**config.mk**
```make
export PLATFORM = asap7
export DESIGN_NAME = convb_pingpong_ctrl
export DESIGN_NICKNAME = d
export VERILOG_FILES = /design/src/rtl/convb_pingpong_ctrl.sv
export SDC_FILE = /design/constraint.sdc
export NUM_CORES = 1
export LEC_CHECK = 0
export BUFFER_PORTS_ARGS = -buffer_cell BUFx2_ASAP7_75t_R
export CAP_MARGIN = 0
export CORE_MARGIN = 3
export CORE_UTILIZATION = 35
export CORNER = TC
export CTS_CLUSTER_DIAMETER = 40
export DETAILED_ROUTE_END_ITERATION = 8
export HOLD_SLACK_MARGIN = 8.0
export SYNTH_ARGS = -nofsm -noshare
export SYNTH_HDL_FRONTEND = slang
export SYNTH_SLANG_ARGS = --single-unit
```
**constraint.sdc**
```tcl
# times in ps, capacitances in fF
create_clock -name clk -period 230 [get_ports clk]
set_input_delay 34.5 -clock clk [delete_from_list [all_inputs] [get_ports clk]]
set_output_delay 34.5 -clock clk [all_outputs]
set_load 1 [all_outputs]
```
**src/rtl/convb_pingpong_ctrl.sv**
```systemverilog
`default_nettype none
// ============================================================================
//  Module   : convb_pingpong_ctrl
//  Purpose  : Scheduler for the double-buffered (ping-pong) IFM memory that
//             sits between two conv blocks. The upstream conv CU (producer)
//             writes output feature maps into one bank. The downstream conv
//             CU (consumer) reads the other bank. The block tracks per-bank
//             state, issues start pulses, steers the bank selects, counts
//             consumed frames and flags handshake violations.
//  Ports    : clk          in   rising-edge clock
//             reset        in   synchronous, active-low reset
//             run          in   level; allows new producer frames to start
//             prod_done    in   pulse; producer finished writing wr_bank
//             cons_done    in   pulse; consumer finished reading rd_bank
//             prod_start   out  one-cycle pulse; producer may write wr_bank
//             cons_start   out  one-cycle pulse; consumer may read rd_bank
//             wr_bank      out  bank index being written
//             rd_bank      out  bank index being read
//             bank_full    out  [1:0] bank i is FULL or READING
//             frames_done  out  [CNT_BITS-1:0] frames consumed this layer
//             layer_done   out  one-cycle pulse after FRAME_LIMIT frames
//             proto_err    out  sticky handshake-violation flag
//  Revision : 1.0  initial release
// ============================================================================
module convb_pingpong_ctrl #(
    parameter int FRAME_LIMIT = 16,   // frames per layer pass; 0 = unlimited
    parameter int CNT_BITS    = 8     // 2**CNT_BITS must exceed FRAME_LIMIT
) (
    input  logic                clk,
    input  logic                reset,
    input  logic                run,
    input  logic                prod_done,
    input  logic                cons_done,
    output logic                prod_start,
    output logic                cons_start,
    output logic                wr_bank,
    output logic                rd_bank,
    output logic [1:0]          bank_full,
    output logic [CNT_BITS-1:0] frames_done,
    output logic                layer_done,
    output logic                proto_err
);

    // Encoding chosen so bit [1] is exactly "holds a frame" (FULL/READING).
    typedef enum logic [1:0] {
        B_EMPTY   = 2'b00,
        B_WRITING = 2'b01,
        B_FULL    = 2'b10,
        B_READING = 2'b11
    } bank_t;

    typedef enum logic { P_IDLE = 1'b0, P_BUSY = 1'b1 } p_state_t;
    typedef enum logic { C_IDLE = 1'b0, C_BUSY = 1'b1 } c_state_t;

    localparam bit                LIMIT_EN  = (FRAME_LIMIT != 0);
    localparam logic [CNT_BITS-1:0] LIMIT_VAL = CNT_BITS'(FRAME_LIMIT);
    localparam logic [CNT_BITS-1:0] CNT_ONE   = CNT_BITS'(1);

    p_state_t            p_state, p_state_nxt;
    c_state_t            c_state, c_state_nxt;
    bank_t               bank_st  [2];
    bank_t               bank_nxt [2];
    logic                wr_nxt, rd_nxt;
    logic [CNT_BITS-1:0] produced, produced_nxt;
    logic [CNT_BITS-1:0] frames_nxt;
    logic                prod_start_nxt, cons_start_nxt;
    logic                layer_nxt, err_nxt;
    logic                prod_allowed;
    logic                limit_hit;

    // ------------------------------------------------------------------
    // State register
    // ------------------------------------------------------------------
    always_ff @(posedge clk) begin
        if (!reset) begin
            p_state     <= P_IDLE;
            c_state     <= C_IDLE;
            bank_st     <= '{B_EMPTY, B_EMPTY};
            wr_bank     <= 1'b0;
            rd_bank     <= 1'b0;
            produced    <= '0;
            frames_done <= '0;
            prod_start  <= 1'b0;
            cons_start  <= 1'b0;
            layer_done  <= 1'b0;
            proto_err   <= 1'b0;
        end else begin
            p_state     <= p_state_nxt;
            c_state     <= c_state_nxt;
            bank_st     <= bank_nxt;
            wr_bank     <= wr_nxt;
            rd_bank     <= rd_nxt;
            produced    <= produced_nxt;
            frames_done <= frames_nxt;
            prod_start  <= prod_start_nxt;
            cons_start  <= cons_start_nxt;
            layer_done  <= layer_nxt;
            proto_err   <= err_nxt;
        end
    end

    // ------------------------------------------------------------------
    // Next-state logic. Both FSMs look only at registered bank state, so a
    // bank released at an edge is never re-started at that same edge.
    // Within one edge the two FSMs always touch different banks: a start
    // needs EMPTY/FULL while a done needs WRITING/READING on its own bank.
    // ------------------------------------------------------------------
    always_comb begin
        p_state_nxt    = p_state;
        c_state_nxt    = c_state;
        bank_nxt       = bank_st;
        wr_nxt         = wr_bank;
        rd_nxt         = rd_bank;
        produced_nxt   = produced;
        frames_nxt     = frames_done;
        prod_start_nxt = 1'b0;
        cons_start_nxt = 1'b0;
        layer_nxt      = 1'b0;
        err_nxt        = proto_err;

        prod_allowed = !LIMIT_EN || (produced < LIMIT_VAL);
        limit_hit    = LIMIT_EN && (frames_done == LIMIT_VAL);

        // Producer
        case (p_state)
            P_IDLE: begin
                // A done with nothing in flight is dropped and flagged.
                if (prod_done) begin
                    err_nxt = 1'b1;
                end
                if (run && (bank_st[wr_bank] == B_EMPTY) && prod_allowed) begin
                    prod_start_nxt    = 1'b1;
                    bank_nxt[wr_bank] = B_WRITING;
                    p_state_nxt       = P_BUSY;
                end
            end
            P_BUSY: begin
                if (prod_done) begin
                    bank_nxt[wr_bank] = B_FULL;
                    wr_nxt            = ~wr_bank;
                    produced_nxt      = produced + CNT_ONE;
                    p_state_nxt       = P_IDLE;
                end
            end
            default: p_state_nxt = P_IDLE;
        endcase

        // Consumer
        case (c_state)
            C_IDLE: begin
                if (cons_done) begin
                    err_nxt = 1'b1;
                end
                if (bank_st[rd_bank] == B_FULL) begin
                    cons_start_nxt    = 1'b1;
                    bank_nxt[rd_bank] = B_READING;
                    c_state_nxt       = C_BUSY;
                end
            end
            C_BUSY: begin
                if (cons_done) begin
                    bank_nxt[rd_bank] = B_EMPTY;
                    rd_nxt            = ~rd_bank;
                    frames_nxt        = frames_done + CNT_ONE;
                    c_state_nxt       = C_IDLE;
                end
            end
            default: c_state_nxt = C_IDLE;
        endcase

        // Layer boundary: frames_done reached the limit on the previous
        // edge. The consumer is idle here, so no increment is lost. The
        // producer cannot start either, because produced equals the limit.
        if (limit_hit) begin
            layer_nxt    = 1'b1;
            frames_nxt   = '0;
            produced_nxt = '0;
        end
    end

    assign bank_full = {bank_st[1][1], bank_st[0][1]};

endmodule
`default_nettype wire

```
**asap7_excerpts/config.mk**
```make
# From asap7/config.mk (excerpt)
# The design's config.mk overrides what is set with ?=.
export DONT_USE_CELLS          = *x1p*_ASAP7* *xp*_ASAP7*
export DONT_USE_CELLS          += SDF* ICG*
export IO_PLACER_H             ?= M4
export IO_PLACER_V             ?= M5
export PLACE_DENSITY ?= 0.60
export MIN_ROUTING_LAYER       ?= M2
export MIN_CLK_ROUTING_LAYER   ?= M4
export MAX_ROUTING_LAYER       ?= M7
```
**asap7_excerpts/tech.lef**
```lef
# From asap7/lef/asap7_tech_1x_201209.lef (excerpt)
LAYER M1
  TYPE ROUTING ;
  DIRECTION VERTICAL ;
  PITCH 0.036 ;
  WIDTH 0.018 ;
END M1
LAYER M2
  TYPE ROUTING ;
  DIRECTION HORIZONTAL ;
  WIDTH 0.018 ;
  PITCH 0.045 0.036 ;
END M2
LAYER M3
  TYPE ROUTING ;
  DIRECTION VERTICAL ;
  PITCH 0.036 ;
  WIDTH 0.018 ;
END M3
LAYER M4
  TYPE ROUTING ;
  DIRECTION HORIZONTAL ;
  PITCH 0.048 ;
  WIDTH 0.024 ;
END M4
LAYER M5
  TYPE ROUTING ;
  DIRECTION VERTICAL ;
  PITCH 0.048 ;
  WIDTH 0.024 ;
END M5
LAYER M6
  TYPE ROUTING ;
  DIRECTION HORIZONTAL ;
  PITCH 0.064 ;
  WIDTH 0.032 ;
END M6
LAYER M7
  TYPE ROUTING ;
  DIRECTION VERTICAL ;
  PITCH 0.064 ;
  WIDTH 0.032 ;
  TYPE ROUTING ;
  DIRECTION VERTICAL ;
END M7
# From asap7/lef/asap7sc7p5t_28_R_1x_220121a.lef (excerpt)
SITE asap7sc7p5t
  CLASS CORE ;
  SIZE 0.054 BY 0.270 ;
END asap7sc7p5t
```
**asap7_excerpts/setRC.tcl**
```tcl
# From asap7/setRC.tcl (excerpt)
# kohm/um and fF/um, for estimates until the routed wires are extracted.
set_layer_rc -layer M2 -resistance 4.62311E-02 -capacitance 1.84542E-01
set_layer_rc -layer M3 -resistance 3.63251E-02 -capacitance 1.53955E-01
set_layer_rc -layer M4 -resistance 2.03083E-02 -capacitance 1.89434E-01
set_layer_rc -layer M5 -resistance 1.93005E-02 -capacitance 1.71593E-01
set_layer_rc -layer M6 -resistance 1.18619E-02 -capacitance 1.76146E-01
set_layer_rc -layer M7 -resistance 1.25311E-02 -capacitance 1.47030E-01
set_wire_rc -signal -resistance 3.23151E-02 -capacitance 1.73323E-01
set_wire_rc -clock -resistance 5.13971E-02 -capacitance 1.44549E-01
```
**asap7_excerpts/cells.lib**
```liberty
/* Excerpt of the cell library that the flow read, with its values unchanged. It holds, for a
   selection of cell families, the type with the most instances after synthesis of the first run. It
   also covers part of the worst setup path after layout of the first run. Delay tables are given
   for some arcs of that path, cut to the rows and columns near its slews and loads. Where several
   tables fit an arc's edges, the slowest sets its delay; tables that set no delay on this path are
   left out. All files have the units and conditions of the first. Everything else is left out. */
/* asap7/lib/NLDM/asap7sc7p5t_INVBUF_RVT_TT_nldm_220122.lib.gz */
library (asap7sc7p5t_INVBUF_RVT_TT_nldm_211120) {
  delay_model : table_lookup;
  capacitive_load_unit (1,ff);
  leakage_power_unit : "1pW";
  time_unit : "1ps";
  voltage_unit : "1V";
  nom_temperature : 25;
  nom_voltage : 0.7;
  operating_conditions (PVT_0P7V_25C) {
    process : 1;
    temperature : 25;
    voltage : 0.7;
  }
  cell (INVx1_ASAP7_75t_R) {
    area : 0.04374;
    leakage_power () {
      value : 51.1588;
    }
    pin (Y) {
      direction : output;
      function : "!A";
    }
    pin (A) {
      direction : input;
      capacitance : 0.619928;
    }
  }
}
/* asap7/lib/NLDM/asap7sc7p5t_OA_RVT_TT_nldm_211120.lib.gz */
library (asap7sc7p5t_OA_RVT_TT_nldm_211120) {
  cell (OAI21x1_ASAP7_75t_R) {
    area : 0.11664;
    leakage_power () {
      value : 140.085;
    }
    pin (Y) {
      direction : output;
      function : "(!A1 * !A2) + (!B)";
    }
    pin (A1) {
      direction : input;
      capacitance : 1.1124;
    }
    pin (A2) {
      direction : input;
      capacitance : 0.952497;
    }
    pin (B) {
      direction : input;
      capacitance : 1.25069;
    }
  }
}
/* asap7/lib/NLDM/asap7sc7p5t_SEQ_RVT_TT_nldm_220123.lib */
library (asap7sc7p5t_SEQ_RVT_TT_nldm_220123) {
  lu_table_template (delay_template_7x7) {
    variable_1 : input_net_transition;
    variable_2 : total_output_net_capacitance;
  }
  cell (DFFHQNx1_ASAP7_75t_R) {
    area : 0.2916;
    leakage_power () {
      value : 229.737;
    }
    pin (QN) {
      direction : output;
      function : "IQN";
      timing () {
        related_pin : "CLK";
        timing_sense : non_unate;
        timing_type : rising_edge;
        cell_fall (delay_template_7x7) {
          index_1 ("40, 80");
          index_2 ("1.44, 2.88, 5.76");
          values ( \
            "61.2689, 69.5821, 82.014", \
            "69.0054, 77.3232, 89.7627" \
          );
        }
      }
    }
    pin (CLK) {
      direction : input;
      capacitance : 0.474736;
    }
    pin (D) {
      direction : input;
      capacitance : 0.558822;
    }
    ff (IQN,IQNN) {
      clocked_on : "CLK";
      next_state : "!D";
    }
  }
}
/* asap7/lib/NLDM/asap7sc7p5t_SIMPLE_RVT_TT_nldm_211120.lib.gz */
library (asap7sc7p5t_SIMPLE_RVT_TT_nldm_211120) {
  lu_table_template (delay_template_7x7_x1) {
    variable_1 : input_net_transition;
    variable_2 : total_output_net_capacitance;
  }
  cell (AND2x4_ASAP7_75t_R) {
    area : 0.1458;
    pin (Y) {
      direction : output;
      function : "(A * B)";
      timing () {
        related_pin : "B";
        timing_sense : positive_unate;
        timing_type : combinational;
        cell_rise (delay_template_7x7_x1) {
          index_1 ("5, 10, 20");
          index_2 ("2.88, 5.76");
          values ( \
            "18.6756, 22.2682", \
            "20.1789, 23.7591", \
            "23.3771, 26.9482" \
          );
        }
      }
    }
    pin (A) {
      direction : input;
      capacitance : 1.02282;
    }
    pin (B) {
      direction : input;
      capacitance : 0.986417;
    }
  }
  cell (AND3x1_ASAP7_75t_R) {
    area : 0.08748;
    leakage_power () {
      value : 100.76;
    }
    pin (Y) {
      direction : output;
      function : "(A * B * C)";
    }
    pin (A) {
      direction : input;
      capacitance : 0.589755;
    }
    pin (B) {
      direction : input;
      capacitance : 0.553015;
    }
    pin (C) {
      direction : input;
      capacitance : 0.55229;
    }
  }
  cell (OR2x2_ASAP7_75t_R) {
    area : 0.08748;
    pin (Y) {
      direction : output;
      function : "(A) + (B)";
      timing () {
        related_pin : "A";
        timing_sense : positive_unate;
        timing_type : combinational;
        cell_fall (delay_template_7x7_x1) {
          index_1 ("20, 40");
          index_2 ("1.44, 2.88");
          values ( \
            "27.2694, 30.695", \
            "31.9169, 35.3714" \
          );
        }
      }
    }
    pin (A) {
      direction : input;
      capacitance : 0.506717;
    }
    pin (B) {
      direction : input;
      capacitance : 0.520764;
    }
  }
  cell (OR3x1_ASAP7_75t_R) {
    area : 0.08748;
    leakage_power () {
      value : 98.7865;
    }
    pin (Y) {
      direction : output;
      function : "(A) + (B) + (C)";
    }
    pin (A) {
      direction : input;
      capacitance : 0.591509;
    }
    pin (B) {
      direction : input;
      capacitance : 0.553062;
    }
    pin (C) {
      direction : input;
      capacitance : 0.553348;
    }
  }
  cell (OR4x1_ASAP7_75t_R) {
    area : 0.10206;
    pin (Y) {
      direction : output;
      function : "(A) + (B) + (C) + (D)";
      timing () {
        related_pin : "D";
        timing_sense : positive_unate;
        timing_type : combinational;
        cell_fall (delay_template_7x7_x1) {
          index_1 ("5, 10, 20");
          index_2 ("2.88, 5.76");
          values ( \
            "47.3437, 58.3922", \
            "48.3407, 59.393", \
            "50.2253, 61.2706" \
          );
        }
      }
    }
    pin (A) {
      direction : input;
      capacitance : 0.596175;
    }
    pin (B) {
      direction : input;
      capacitance : 0.551855;
    }
    pin (C) {
      direction : input;
      capacitance : 0.547777;
    }
    pin (D) {
      direction : input;
      capacitance : 0.567232;
    }
  }
  cell (XOR2x2_ASAP7_75t_R) {
    area : 0.16038;
    pin (Y) {
      direction : output;
      function : "(A * !B) + (!A * B)";
      timing () {
        related_pin : "B";
        timing_sense : negative_unate;
        timing_type : combinational;
        when : "A";
        cell_rise (delay_template_7x7_x1) {
          index_1 ("40, 80, 160");
          index_2 ("1.44, 2.88");
          values ( \
            "43.6157, 47.4716", \
            "52.0016, 55.7896", \
            "63.9462, 67.7605" \
          );
        }
      }
    }
    pin (A) {
      direction : input;
      capacitance : 0.920837;
    }
    pin (B) {
      direction : input;
      capacitance : 0.972031;
    }
  }
}
```
; ---- Word-level counts from Yosys, hierarchy flattened
; Index checks and enable logic that the tools add are counted.
[classes]
addsub = 2
n_lt_le_gt_ge = 5
n_eq_ne = 2
mux = 27
n_bitwise = 16
n_reduce_logical = 10
[op_table]
columns = op, count
row1 = $add A8 B1 Y8 const B, 2
row2 = $mux W2, 8
row3 = $mux W4, 4
row4 = $pmux W4 S2, 2
row5 = $mux W1, 9
row6 = $eq A8 B5 Y1 const B, 1
row7 = $lt A8 B5 Y1 const B, 1
row8 = $reduce_or A2 Y1, 3
row9 = $not A1 Y1, 5
row10 = $and A2 B2 Y2, 2
row11 = $and A4 B4 Y4, 1
row12 = $demux W2 S1, 2
row13 = $ge A2 B2 Y1 const B, 2
row14 = $logic_and A1 B1 Y1, 4
row15 = $lt A2 B1 Y1 const B, 2
row16 = $not A1 Y2, 2
row17 = $not A2 Y2, 2
row18 = $not A4 Y4, 1
row19 = $or A2 B2 Y2, 2
row20 = $or A4 B4 Y4, 1
row21 = $pmux W1 S2, 2
row22 = $reduce_and A2 Y1, 2
row23 = $eq A2 B2 Y1 const B, 1
row24 = $logic_not A2 Y1, 1
[totals]
reg_bits = 28
in_bits = 5
out_inout_bits = 16

; ---- Logic depth before layout (Yosys ltp)
; Gate-level depths: netlist of the first run.
[logic_depth]
depth_word = 12
ltp_mapped = 5

; ---- Least setup slack after synthesis of the first run
; No wires, ideal clock.
[synth_path]
path_kind = flip-flop to flip-flop
start = register produced[3]
end = register produced[6]
t_arrival_ps = 205.0
t_required_ps = 215.7
setup_slack_ps = 10.7
path_stages_with_launch = 5
path_cell_list = DFFHQNx1 -> OR4x1 -> OR4x1 -> XOR2x2 -> AND2x4
[synth_between]
elab_chain_len = 1
[synth_rtl]
columns = element, line
row1 = start: declaration, 64  ; logic [CNT_BITS-1:0] produced, produced_nxt;
row2 = start signal: assignment, 93  ; produced <= produced_nxt;
row3 = $add A8 B1 Y8, 141  ; produced_nxt = produced + CNT_ONE;
; No other way between the ends.
; A chain may end at the register's enable or synchronous reset.

; ---- Worst setup path after layout of the first run
[layout_path]
start = register produced[0]
end = register produced[3]
; Same word-level chain as after synthesis.

; ---- The excerpt's cells in the synthesized netlist of the first run
[synth_cell_usage]
columns = cell, count, area_um2
row1 = DFFHQNx1, 28, 8.165
row2 = INVx1, 22, 0.962
row3 = OAI21x1, 8, 0.933
row4 = AND3x1, 8, 0.700
row5 = AND2x4, 6, 0.875
row6 = OR3x1, 6, 0.525
row7 = OR4x1, 5, 0.510
row8 = OR2x2, 4, 0.350
row9 = XOR2x2, 2, 0.321
row10 = other types (21), 48, 5.336
row11 = total, 137, 18.677

; ---- Slew, load and delay along the final worst setup path of the first run
; With extracted wires. A load is pins plus wire; the timer also models wire resistance, so a delay can differ from the table's value at that load.
[layout_path_start]
path_kind = flip-flop to flip-flop
launch_clk_at_ps = 50.3
[layout_arcs]
columns = cell, pins, edges, wire_delay_in_ps, input_transition_ps, output_load_fF, cell_delay_ps, t_out_ps
row1 = DFFHQNx1, CLK to QN, rise to fall, 0.0, 43.5, 2.70, 69.1, 119.4
row2 = OR2x2, A to Y, fall to fall, 0.2, 34.2, 2.07, 32.0, 151.6
row3 = OR4x1, D to Y, fall to fall, 0.2, 13.9, 4.48, 54.9, 206.7
row4 = XOR2x2, B to Y, fall to rise, 0.5, 41.4, 1.05, 42.9, 250.1
row5 = AND2x4, B to Y, rise to rise, 0.1, 11.4, 0.63, 17.8, 268.0
[layout_capture]
t_arrival_ps = 268.0
t_required_ps = 274.4
setup_slack_ps = 6.4

==> flow_metrics.py, run 1 <==
metrics = {
    "sta": {
        "timing.final.ws_setup_ps": 6.39,
        "tns_ps": 0,
        "slew_violations": 0,
        "finalCriticalPeriod_ps": 224,
        "timing_hold_violations_final": 0,
        "setup_repair_after_global_routing_missed_its_margin": "false",
        "slew_of_the_pin_with_the_lowest_slew_margin_ps": 65.8,
        "maxClockFrequency_mhz": 4470,
        "slew_headroom_pct": 79.4,
        "worst_clock_skew_ps": 5.11,
        "timing.final.crit_share_pct": 97.2,
        "report.final.setup_viol": 0,
    },
    "synth": {
        "synth_sequential_area_ratio_pct": 43.7,
        "syn_area_per_cell_um2": 0.136,
        "syn_inst": 137,
        "synth_top_area_cell": "DFFHQNx1",
        "synth.lib_cells_used.distinct": 30,
        "synth.yosys.warnings": 1,
        "synthesis.nets": 142,
        "post_synth_main_area_contributors": "DFFHQNx1 (44%), INVx1 (5.2%), OAI21x1 (5.0%), AND2x4 (4.7%), AND3x1 (3.7%)",
        "syn-cell-area_um2": 18.7,
        "yosysTopAreaCellShare_pct": 43.7,
        "synth-seq-cells": 28,
    },
    "finish": {
        "area_growth_pct": 20.2,
        "drive_above_1_share_pct": 41.6,
        "antenna_cells_inserted": 0,
        "num-fill-cells": 266,
        "finalNetCount": 173,
    },
    "setup_path": {
        "regToRegStartpoint": "produced[0]",
        "timing.critical_path.from": "produced[0]",
        "timing.critical_path.to_type": "flop",
        "worst_path_largest_cell_delay_ps": 69,
        "r2r.worst_path.cells": 4,
        "cp.arrival_ps": 268,
        "worstPathMaxFanout": 5,
        "crit_chain": "OR2x2 -> OR4x1 -> XOR2x2 -> AND2x4",
        "data_required_time_of_the_critical_path_ps": 274,
        "timing.critical_path.from_type": "flop",
        "worst-setup-path-type": "reg -> reg",
        "critical-path-slowest-cell": "DFFHQNx1",
    },
    "worst_hold_path": {
        "hold_depth": 3,
        "hold_path.class": "in -> reg",
        "hold_start": "prod_done",
    },
    "global_routing": {
        "grt.overflow.total": 0,
        "grt_max_degree": 15,
        "gr-usage-all-layers_pct": 2.50,
        "grt_first_pass_wirelength_um": 576,
        "first_global_vias": 1200,
    },
    "cts": {
        "postCtsSetupRepairBufs": 0,
        "cts_inserted_buffers": 3,
        "cts_buffer_depth": 2,
        "tritoncts": "done",
        "sinks_on_the_clock_net": 28,
        "clock_tree.root_cell": "BUFx2",
        "clk_pin_slew_worst_paths_ps": 43,
        "cts-htree-levels": 1,
        "clkLatencyLatePin_ps": 51,
    },
    "route": {
        "drc_errors_left": 0,
        "via_count": 1226,
        "initialDrtViolationCount": 13,
        "drt_wl_total_um": 365,
        "routed_wire_length_per_instance_um": 1.67,
        "detail-route-antenna-nets": 0,
        "post_drt_via_cell_ratio": 5.62,
        "drt_first_pass_iters": 2,
    },
    "floorplanning": {
        "core_area_um2": 50.8,
        "die-area_um2": 177,
        "pin_count": 21,
        "initial_core_util_pct": 36.8,
        "die_w_um": 13.3,
        "die_h_um": 13.3,
        "placement_rows": 26,
    },
    "status": {
        "outcome": "complete, no violations",
    },
    "place": {
        "replace_congestion": 0.523,
        "port_buffers": 20,
        "dp_hpwl_um": 298,
        "pre_cts_slack_ps": 9.23,
    },
    "flow_run": {
        "max_cap_viol_count": 0,
    },
    "power_and_ir_drop": {
        "vdd.ir_drop.worst_v": 0.00237,
        "cellLeakagePower_nw": 22.0,
        "power.density_nw_per_um2": 11100,
    },
}
critical path, delay by kind of cell (launching register included):
| kind | cells | cell delay (ps) |
|---|---|---|
| DFF | 1 | 69 |
| and+or+nand+nor | 3 | 105 |
| xor gates and xnor gates | 1 | 43 |
state kept, by name, summed over array words and instances (netlist names):
| name | flops |
|---|---|
| layer_done | 1 |
| prod_start | 1 |
| p_state | 1 |
| proto_err | 1 |
| bank_st | 2 |
| frames_done | 8 |
| c_state | 1 |
| cons_start | 1 |
| wr_bank | 1 |
| bank_full | 2 |
| rd_bank | 1 |
| produced | 8 |
cell usage after synthesis:
master    instances
XNOR2x1           1
AOI21x1           2
XNOR2x2           3
OR3x1             6
DFFHQNx1         28
OA211x2           2
NOR2x2            1
OA21x2            3
XOR2x2            2
OR2x2             4
AO32x1            4
INVx2             1
AND5x2            1
NAND2x1           5
AND2x2            4
AND2x4            6
AO22x1            1
BUFx6f            1
AND3x2            5
BUFx2             4
AND4x1            2
INVx1            22
OAI21x1           8
AND3x4            1
AO21x1            3
OR4x1             5
NOR2x1            1
OR5x1             2
AND3x1            8
BUFx3             1
stage by stage:
stage | power, mW | hold WS (ps) | cell area (um2) | instances | util [%]
after floorplan | 0.192 | 56.8 | 18.7 | 137 | -
after global placement | 0.200 | 65.0 | 22.1 | 214 | 43.6
after detailed placement | 0.201 | 66.6 | 22.1 | 214 | 43.6
after CTS | 0.250 | 9.15 | 22.4 | 217 | 44.0
after global routing | 0.256 | 12.3 | 22.5 | 218 | 44.2
final | 0.249 | 15.5 | 22.5 | 218 | 44.2
cells by family after synthesis:
kind of cell           after synthesis  synth area share [%]
AND/OR/NAND/NOR                     51                  29.0
buffers and inverters               29                  8.27
flip-flops                          28                  43.7
AO/OA/AOI/OAI                       23                  13.7
XOR/XNOR                             6                  5.23
per-layer routing:
metal	GRT usage, %	vias up	wire length, um
M1	-	516	-
M2	5.27	635	151
M3	4.56	57	162
M4	1.49	18	36
M5	0.923	0	14
M6	0	0	0
M7	0	-	0
area by class of cell:
class	count	area (um2)	share of cell area, %
Clock buffer	3	0.219	0.974
Inverter	23	1.02	4.55
Multi-Input combinational cell	80	8.97	39.9
Sequential cell	28	8.18	36.4
Tap cell	52	1.52	6.75
Timing Repair Buffer	32	2.55	11.4
layout by cell type, fill, tap and decap left out, drive strengths merged, types with 3 or more instances in the layout:
cell type / n
BUF: 35
DFFHQN: 28
INV: 23
AND3: 14
AND2: 10
OAI21: 8
OR3: 6
NAND2: 5
OR4: 5
OR2: 4
AO32: 4
XNOR2: 4
AO21: 3
OA21: 3
path summary, 6_finish.rpt:
kind | endpoint | slack, ps
max | produced[3] | 6
min | wr_bank | 16
max reg2reg | produced[3] | 6
min reg2reg | bank_full[1] | 65
power breakdown:
part / leakage, nW / total, mW / switching (mW) / internal [mW]
Combinational: 15.5 / 0.0372 / 0.0177 / 0.0195
Sequential: 6.22 / 0.157 / 0.00515 / 0.152
Clock: 0.205 / 0.0545 / 0.0408 / 0.0138
Total: 22.0 / 0.249 / 0.0636 / 0.185
repair_timing:
item | in CTS | in global routing
setup endpoints to repair | 0 | 2
resized for setup | 0 | 1
hold buffers | 0 | 1
hold endpoints to repair | 0 | 1
Note: power is estimated with default switching activity, not from simulation.
==> run 2: changes to the inputs <==
Settings changed: GPL_ROUTABILITY_DRIVEN set to 0, PLACE_DENSITY set to 0.66.
==> run 2 against run 1 <==
  * Core utilization up 0.55 points
  * Non-clock buffer count up 3
  * Register-to-register slack worse by 2 ps
  * Clock power up 8.4%
  * Via count up 0.90%
  * First-iteration DRC count up 38%
  * Wire length down 2.5%
  * Worst hold slack worse by 4.3 ps
  * Count of clock-buffer cells in the layout unchanged
  * Largest cell class unchanged
==> flow_metrics.py, run 2 (synthesis results as in run 1) <==
metrics = {
    "global_routing": {
        "m3_usage_pct": 4.42,
        "first_global_vias": 1223,
        "grt_max_degree": 17,
        "gr-max-usage-layer": "M2",
        "grt_first_pass_wirelength_um": 581,
        "gr-usage-all-layers_pct": 2.52,
        "m2_usage_pct": 5.29,
        "grt.overflow.total": 0,
        "grtUsagem4_pct": 1.66,
    },
    "floorplanning": {
        "initial_core_util_pct": 36.8,
        "placement_rows": 26,
        "die-area_um2": 177,
        "die_w_um": 13.3,
        "die_h_um": 13.3,
        "core_area_um2": 50.8,
        "pin_count": 21,
    },
    "sta": {
        "worst_clock_skew_ps": 6.97,
        "report.final.setup_viol": 0,
        "timing_hold_violations_final": 0,
        "timing.final.crit_share_pct": 98.1,
        "slew_violations": 0,
        "slew_headroom_pct": 80.0,
        "slew_of_the_pin_with_the_lowest_slew_margin_ps": 63.9,
        "tns_ps": 0,
        "setup_repair_after_global_routing_missed_its_margin": "false",
        "finalCriticalPeriod_ps": 226,
        "timing.final.ws_setup_ps": 4.46,
        "fin_hold_ws_ps": 11.2,
        "maxClockFrequency_mhz": 4430,
    },
    "setup_path": {
        "timing.critical_path.from_type": "flop",
        "data_required_time_of_the_critical_path_ps": 271,
        "worstPathMaxFanout": 4,
        "cp.arrival_ps": 267,
        "worst-setup-path-type": "reg -> reg",
        "timing.critical_path.to_type": "flop",
    },
    "power_and_ir_drop": {
        "cellLeakagePower_nw": 22.6,
        "power.density_nw_per_um2": 11100,
        "vdd.ir_drop.worst_v": 0.00283,
        "power_mw": 0.253,
    },
    "finish": {
        "reg_top3": "frames_done x8, produced x8",
        "drive_above_1_share_pct": 42.9,
        "final_cell_mix": "DFFHQNx1 (27), BUFx2 (24), INVx1 (22), BUFx3 (14)",
        "layout.cells.most_common": "DFFHQNx1",
        "final_design_area_no_fill_um2": 22.7,
        "finalNetCount": 176,
        "area_growth_pct": 21.7,
        "antenna_cells_inserted": 0,
    },
    "cts": {
        "cts_inserted_buffers": 3,
        "cts_buffer_depth": 2,
        "tritoncts": "done",
        "clk_pin_slew_worst_paths_ps": 50,
        "clkLatencyLatePin_ps": 54,
        "clock_tree.root_cell": "BUFx2",
        "postCtsSetupRepairBufs": 0,
        "sinks_on_the_clock_net": 28,
        "cts-htree-levels": 1,
    },
    "route": {
        "route.m4.wl_um": 31,
        "routed_wire_length_on_m3_um": 159,
        "drt_wl_total_um": 356,
        "drt_first_pass_iters": 2,
        "routed_wire_length_per_instance_um": 1.60,
        "drc_errors_left": 0,
        "via_count": 1237,
        "post_drt_via_cell_ratio": 5.57,
        "initialDrtViolationCount": 18,
        "detail-route-antenna-nets": 0,
        "wirelength_m2_um": 144,
    },
    "place": {
        "dp_hpwl_um": 289,
        "placedInstanceArea_um2": 22.4,
        "pre_cts_slack_ps": 9.68,
        "port_buffers": 20,
    },
    "worst_hold_path": {
        "hold_path.class": "in -> reg",
    },
    "status": {
        "outcome": "complete, no violations",
    },
    "flow_run": {
        "max_cap_viol_count": 0,
    },
}
## run 2: through the flow
| step | utilization [%] | instances |
|---|---|---|
| floorplan | - | 137 |
| global placement | 44.0 | 217 |
| detailed placement | 44.0 | 217 |
| CTS | 44.7 | 222 |
| global route | 44.7 | 222 |
| finish | 44.7 | 222 |
## run 2: per-layer routing
layer  up-vias  part of all wire [%]
M3          44                    45
M6           0                     0
M2         651                    40
M7           -                     0
M1         522                     -
M4          18                   8.7
M5           2                   5.3
## run 2: layout make-up
class / count / area (um2)
Fill cell: 257 / 28.1
Clock buffer: 3 / 0.219
Sequential cell: 28 / 8.18
Inverter: 23 / 1.02
Tap cell: 52 / 1.52
Clock inverter: 1 / 0.0729
Multi-Input combinational cell: 80 / 8.97
Timing Repair Buffer: 35 / 2.76
## run 2: report_power, final
group	leakage (nW)	total, mW	switching, mW	internal [mW]
combinational	16.1	0.0357	0.0165	0.0191
sequential	6.22	0.158	0.00596	0.152
clock	0.281	0.0591	0.0436	0.0155
total	22.6	0.253	0.0661	0.187
## run 2: timing repair
| item | 4_1_cts | 5_1_grt |
|---|---|---|
| setup endpoints to repair | 0 | 1 |
| hold buffers | 1 | 0 |
| endpoints found under the hold margin | 2 | 0 |
| gates resized for setup | 0 | 1 |
## run 2: worst paths after layout
kind,from,end,slack (ps),cells after the start
max,frames_done[0],frames_done[4],4,4
min,prod_done,wr_bank,11,3
max reg2reg,frames_done[0],frames_done[4],4,4
min reg2reg,produced[1],produced[1],65,2
## run 2: critical path: stages, from the launching register on
cell and delay [ps]:
DFFHQNx1 68, OR2x2 33, OR5x1 58, XNOR2x2 35, AND2x4 18
==> run 3: changes to the inputs <==
Settings changed: PLACE_DENSITY 0.66 to 0.68.
Clock period 230 ps to 190 ps, I/O delays scaled along.
==> run 3 against run 2 <==
  * The flow now finishes with violations (setup timing)
  * Sequential cell count did not move
  * Core utilization rose by 9.0 points
  * Worst hold slack improved by 0.82 ps
  * Clock skew fell by 2.1 ps
  * Combinational power grew 61%
  * Register-to-register slack worse by 34 ps
  * Global-route usage is 0.15 points higher
  * First-iteration DRC count up 39%
  * Sequential share of layout area decreased by 6.1 points
==> flow_metrics.py, run 3 (synthesis results as in run 1) <==
metrics = {
    "cts": {
        "cts-htree-levels": 1,
        "clk_pin_slew_worst_paths_ps": 48,
        "clock_tree.root_cell": "BUFx2",
        "clkLatencyLatePin_ps": 52,
        "cts_buffer_depth": 2,
        "sinks_on_the_clock_net": 28,
        "cts_inserted_buffers": 3,
        "tritoncts": "done",
    },
    "sta": {
        "timing.final.crit_share_pct": 115,
        "timing_hold_violations_final": 0,
        "fin_hold_ws_ps": 12.1,
        "slew_violations": 0,
        "timing.final.ws_setup_ps": -29.2,
        "finalCriticalPeriod_ps": 219,
        "tns_ps": -443,
        "slew_of_the_pin_with_the_lowest_slew_margin_ps": 56.2,
        "setup_repair_after_global_routing_missed_its_margin": "true",
        "slew_headroom_pct": 82.4,
        "report.final.setup_viol": 28,
        "maxClockFrequency_mhz": 4560,
        "worst_clock_skew_ps": 4.87,
    },
    "route": {
        "detail-route-antenna-nets": 0,
        "route.m4.wl_um": 27,
        "initialDrtViolationCount": 25,
        "drc_errors_left": 0,
        "wirelength_m2_um": 156,
        "drt_first_pass_iters": 3,
        "routed_wire_length_on_m3_um": 194,
        "routed_wire_length_per_instance_um": 1.52,
        "drt_wl_total_um": 399,
        "post_drt_via_cell_ratio": 5.55,
        "via_count": 1453,
    },
    "place": {
        "place.detailed.instances": 236,
        "placedInstanceArea_um2": 24.1,
        "port_buffers": 20,
        "dp_hpwl_um": 301,
    },
    "finish": {
        "area_growth_pct": 46.1,
        "num-fill-cells": 242,
        "stdcell_count": 262,
        "drive_above_1_share_pct": 59.0,
        "final_design_area_no_fill_um2": 27.3,
        "final_cell_mix": "BUFx3 (59), DFFHQNx1 (28), INVx1 (12), BUFx2 (11), INVx2 (9)",
        "finalNetCount": 216,
        "final_util_pct": 53.7,
        "antenna_cells_inserted": 0,
        "reg_top3": "frames_done x8, produced x8",
        "layout.cells.most_common": "BUFx3",
    },
    "setup_path": {
        "critical-path-slowest-cell": "DFFHQNx1",
        "endpoint": "produced[6]",
        "timing.critical_path.to_type": "flop",
        "setup.reg_to_reg.worst_slack_ps": -29,
        "cp.arrival_ps": 261,
        "worst-setup-path-type": "reg -> reg",
        "critical_path.reg2reg.endpoint": "produced[6]",
        "timing.critical_path.from": "produced[0]",
        "crit_chain": "OR2x2 -> OR4x1 -> XOR2x2 -> AND2x4",
        "worstPathMaxFanout": 4,
        "timing.critical_path.from_type": "flop",
        "worst_path_largest_cell_delay_ps": 69,
        "data_required_time_of_the_critical_path_ps": 232,
        "regToRegStartpoint": "produced[0]",
        "r2r.worst_path.cells": 4,
    },
    "global_routing": {
        "grt_first_pass_wirelength_um": 623,
        "grt_max_degree": 16,
        "first_global_vias": 1365,
        "gr-usage-all-layers_pct": 2.67,
        "grt.overflow.total": 0,
    },
    "floorplanning": {
        "die_w_um": 13.3,
        "die-area_um2": 177,
        "placement_rows": 26,
        "pin_count": 21,
        "initial_core_util_pct": 36.8,
        "core_area_um2": 50.8,
        "die_h_um": 13.3,
    },
    "flow_run": {
        "max_cap_viol_count": 0,
    },
    "worst_hold_path": {
        "hold_path.class": "in -> reg",
    },
    "status": {
        "outcome": "complete, but fails checks",
        "violations": "setup timing",
    },
    "power_and_ir_drop": {
        "vdd.ir_drop.worst_v": 0.00314,
        "power.density_nw_per_um2": 11900,
        "cellLeakagePower_nw": 33.2,
    },
}
==> run 3: cell count changes in the layout (fill, tap and decap cells not counted), sizes merged <==
cell | before | now
BUF | 38 | 79
INV | 24 | 23
==> run 3: cell type report <==
cell class / count / area (um2) / area share, %
clock buffer: 4 / 0.335 / 1.23
multi-input combinational: 80 / 9.14 / 33.5
sequential: 28 / 8.16 / 29.9
inverter: 23 / 1.21 / 4.44
tap: 52 / 1.52 / 5.56
timing repair buffer: 75 / 6.91 / 25.3
==> run 3: per-layer routing <==
metal | vias to the layer above | track usage, % | part of all wire (%)
M7 | - | 0 | 0
M6 | 0 | 0 | 0
M5 | 0 | 1.40 | 5.0
M4 | 16 | 0.754 | 6.8
M3 | 66 | 5.42 | 49
M2 | 769 | 5.36 | 39
M1 | 602 | - | -
==> run 3: worst max-delay path: cells and delay by family, from the launching register on <==
kind,cells,cell delay (ps)
AND/OR/NAND/NOR,3,99
flip-flops,1,69
XOR/XNOR,1,40
==> run 3: how the worst min path moves through the flow <==
| stage | start | endpoint | cells past startpoint |
|---|---|---|---|
| floorplan | prod_done | wr_bank | 2 |
| global placement | produced[0] | produced[0] | 2 |
| detailed placement | proto_err | proto_err | 2 |
| CTS | reset | wr_bank | 3 |
| global route | reset | wr_bank | 3 |
| finish | reset | wr_bank | 3 |
==> run 3: what timing repair did <==
action / in CTS / in global routing
pin swaps: 12 / 6
resized for setup: 31 / 7
gates cloned: 1 / 0
hold buffers: 0 / 0
endpoints found under the setup margin: 31 / 32
setup buffers: 15 / 6
hold endpoints to repair: 0 / 0
==> run 3: report_power, final <==
part / switching, mW / internal, mW
clock network: 0.0526 / 0.0260
logic: 0.0245 / 0.0331
registers: 0.00552 / 0.184
total: 0.0826 / 0.243
==> run 3: through the flow <==
stage	power (mW)	worst slack, ps
finish	0.325	-29.2
global route	0.334	-35.0
CTS	0.324	-29.5
detailed placement	0.247	-23.3
global placement	0.246	-20.0
floorplan	0.233	-26.9
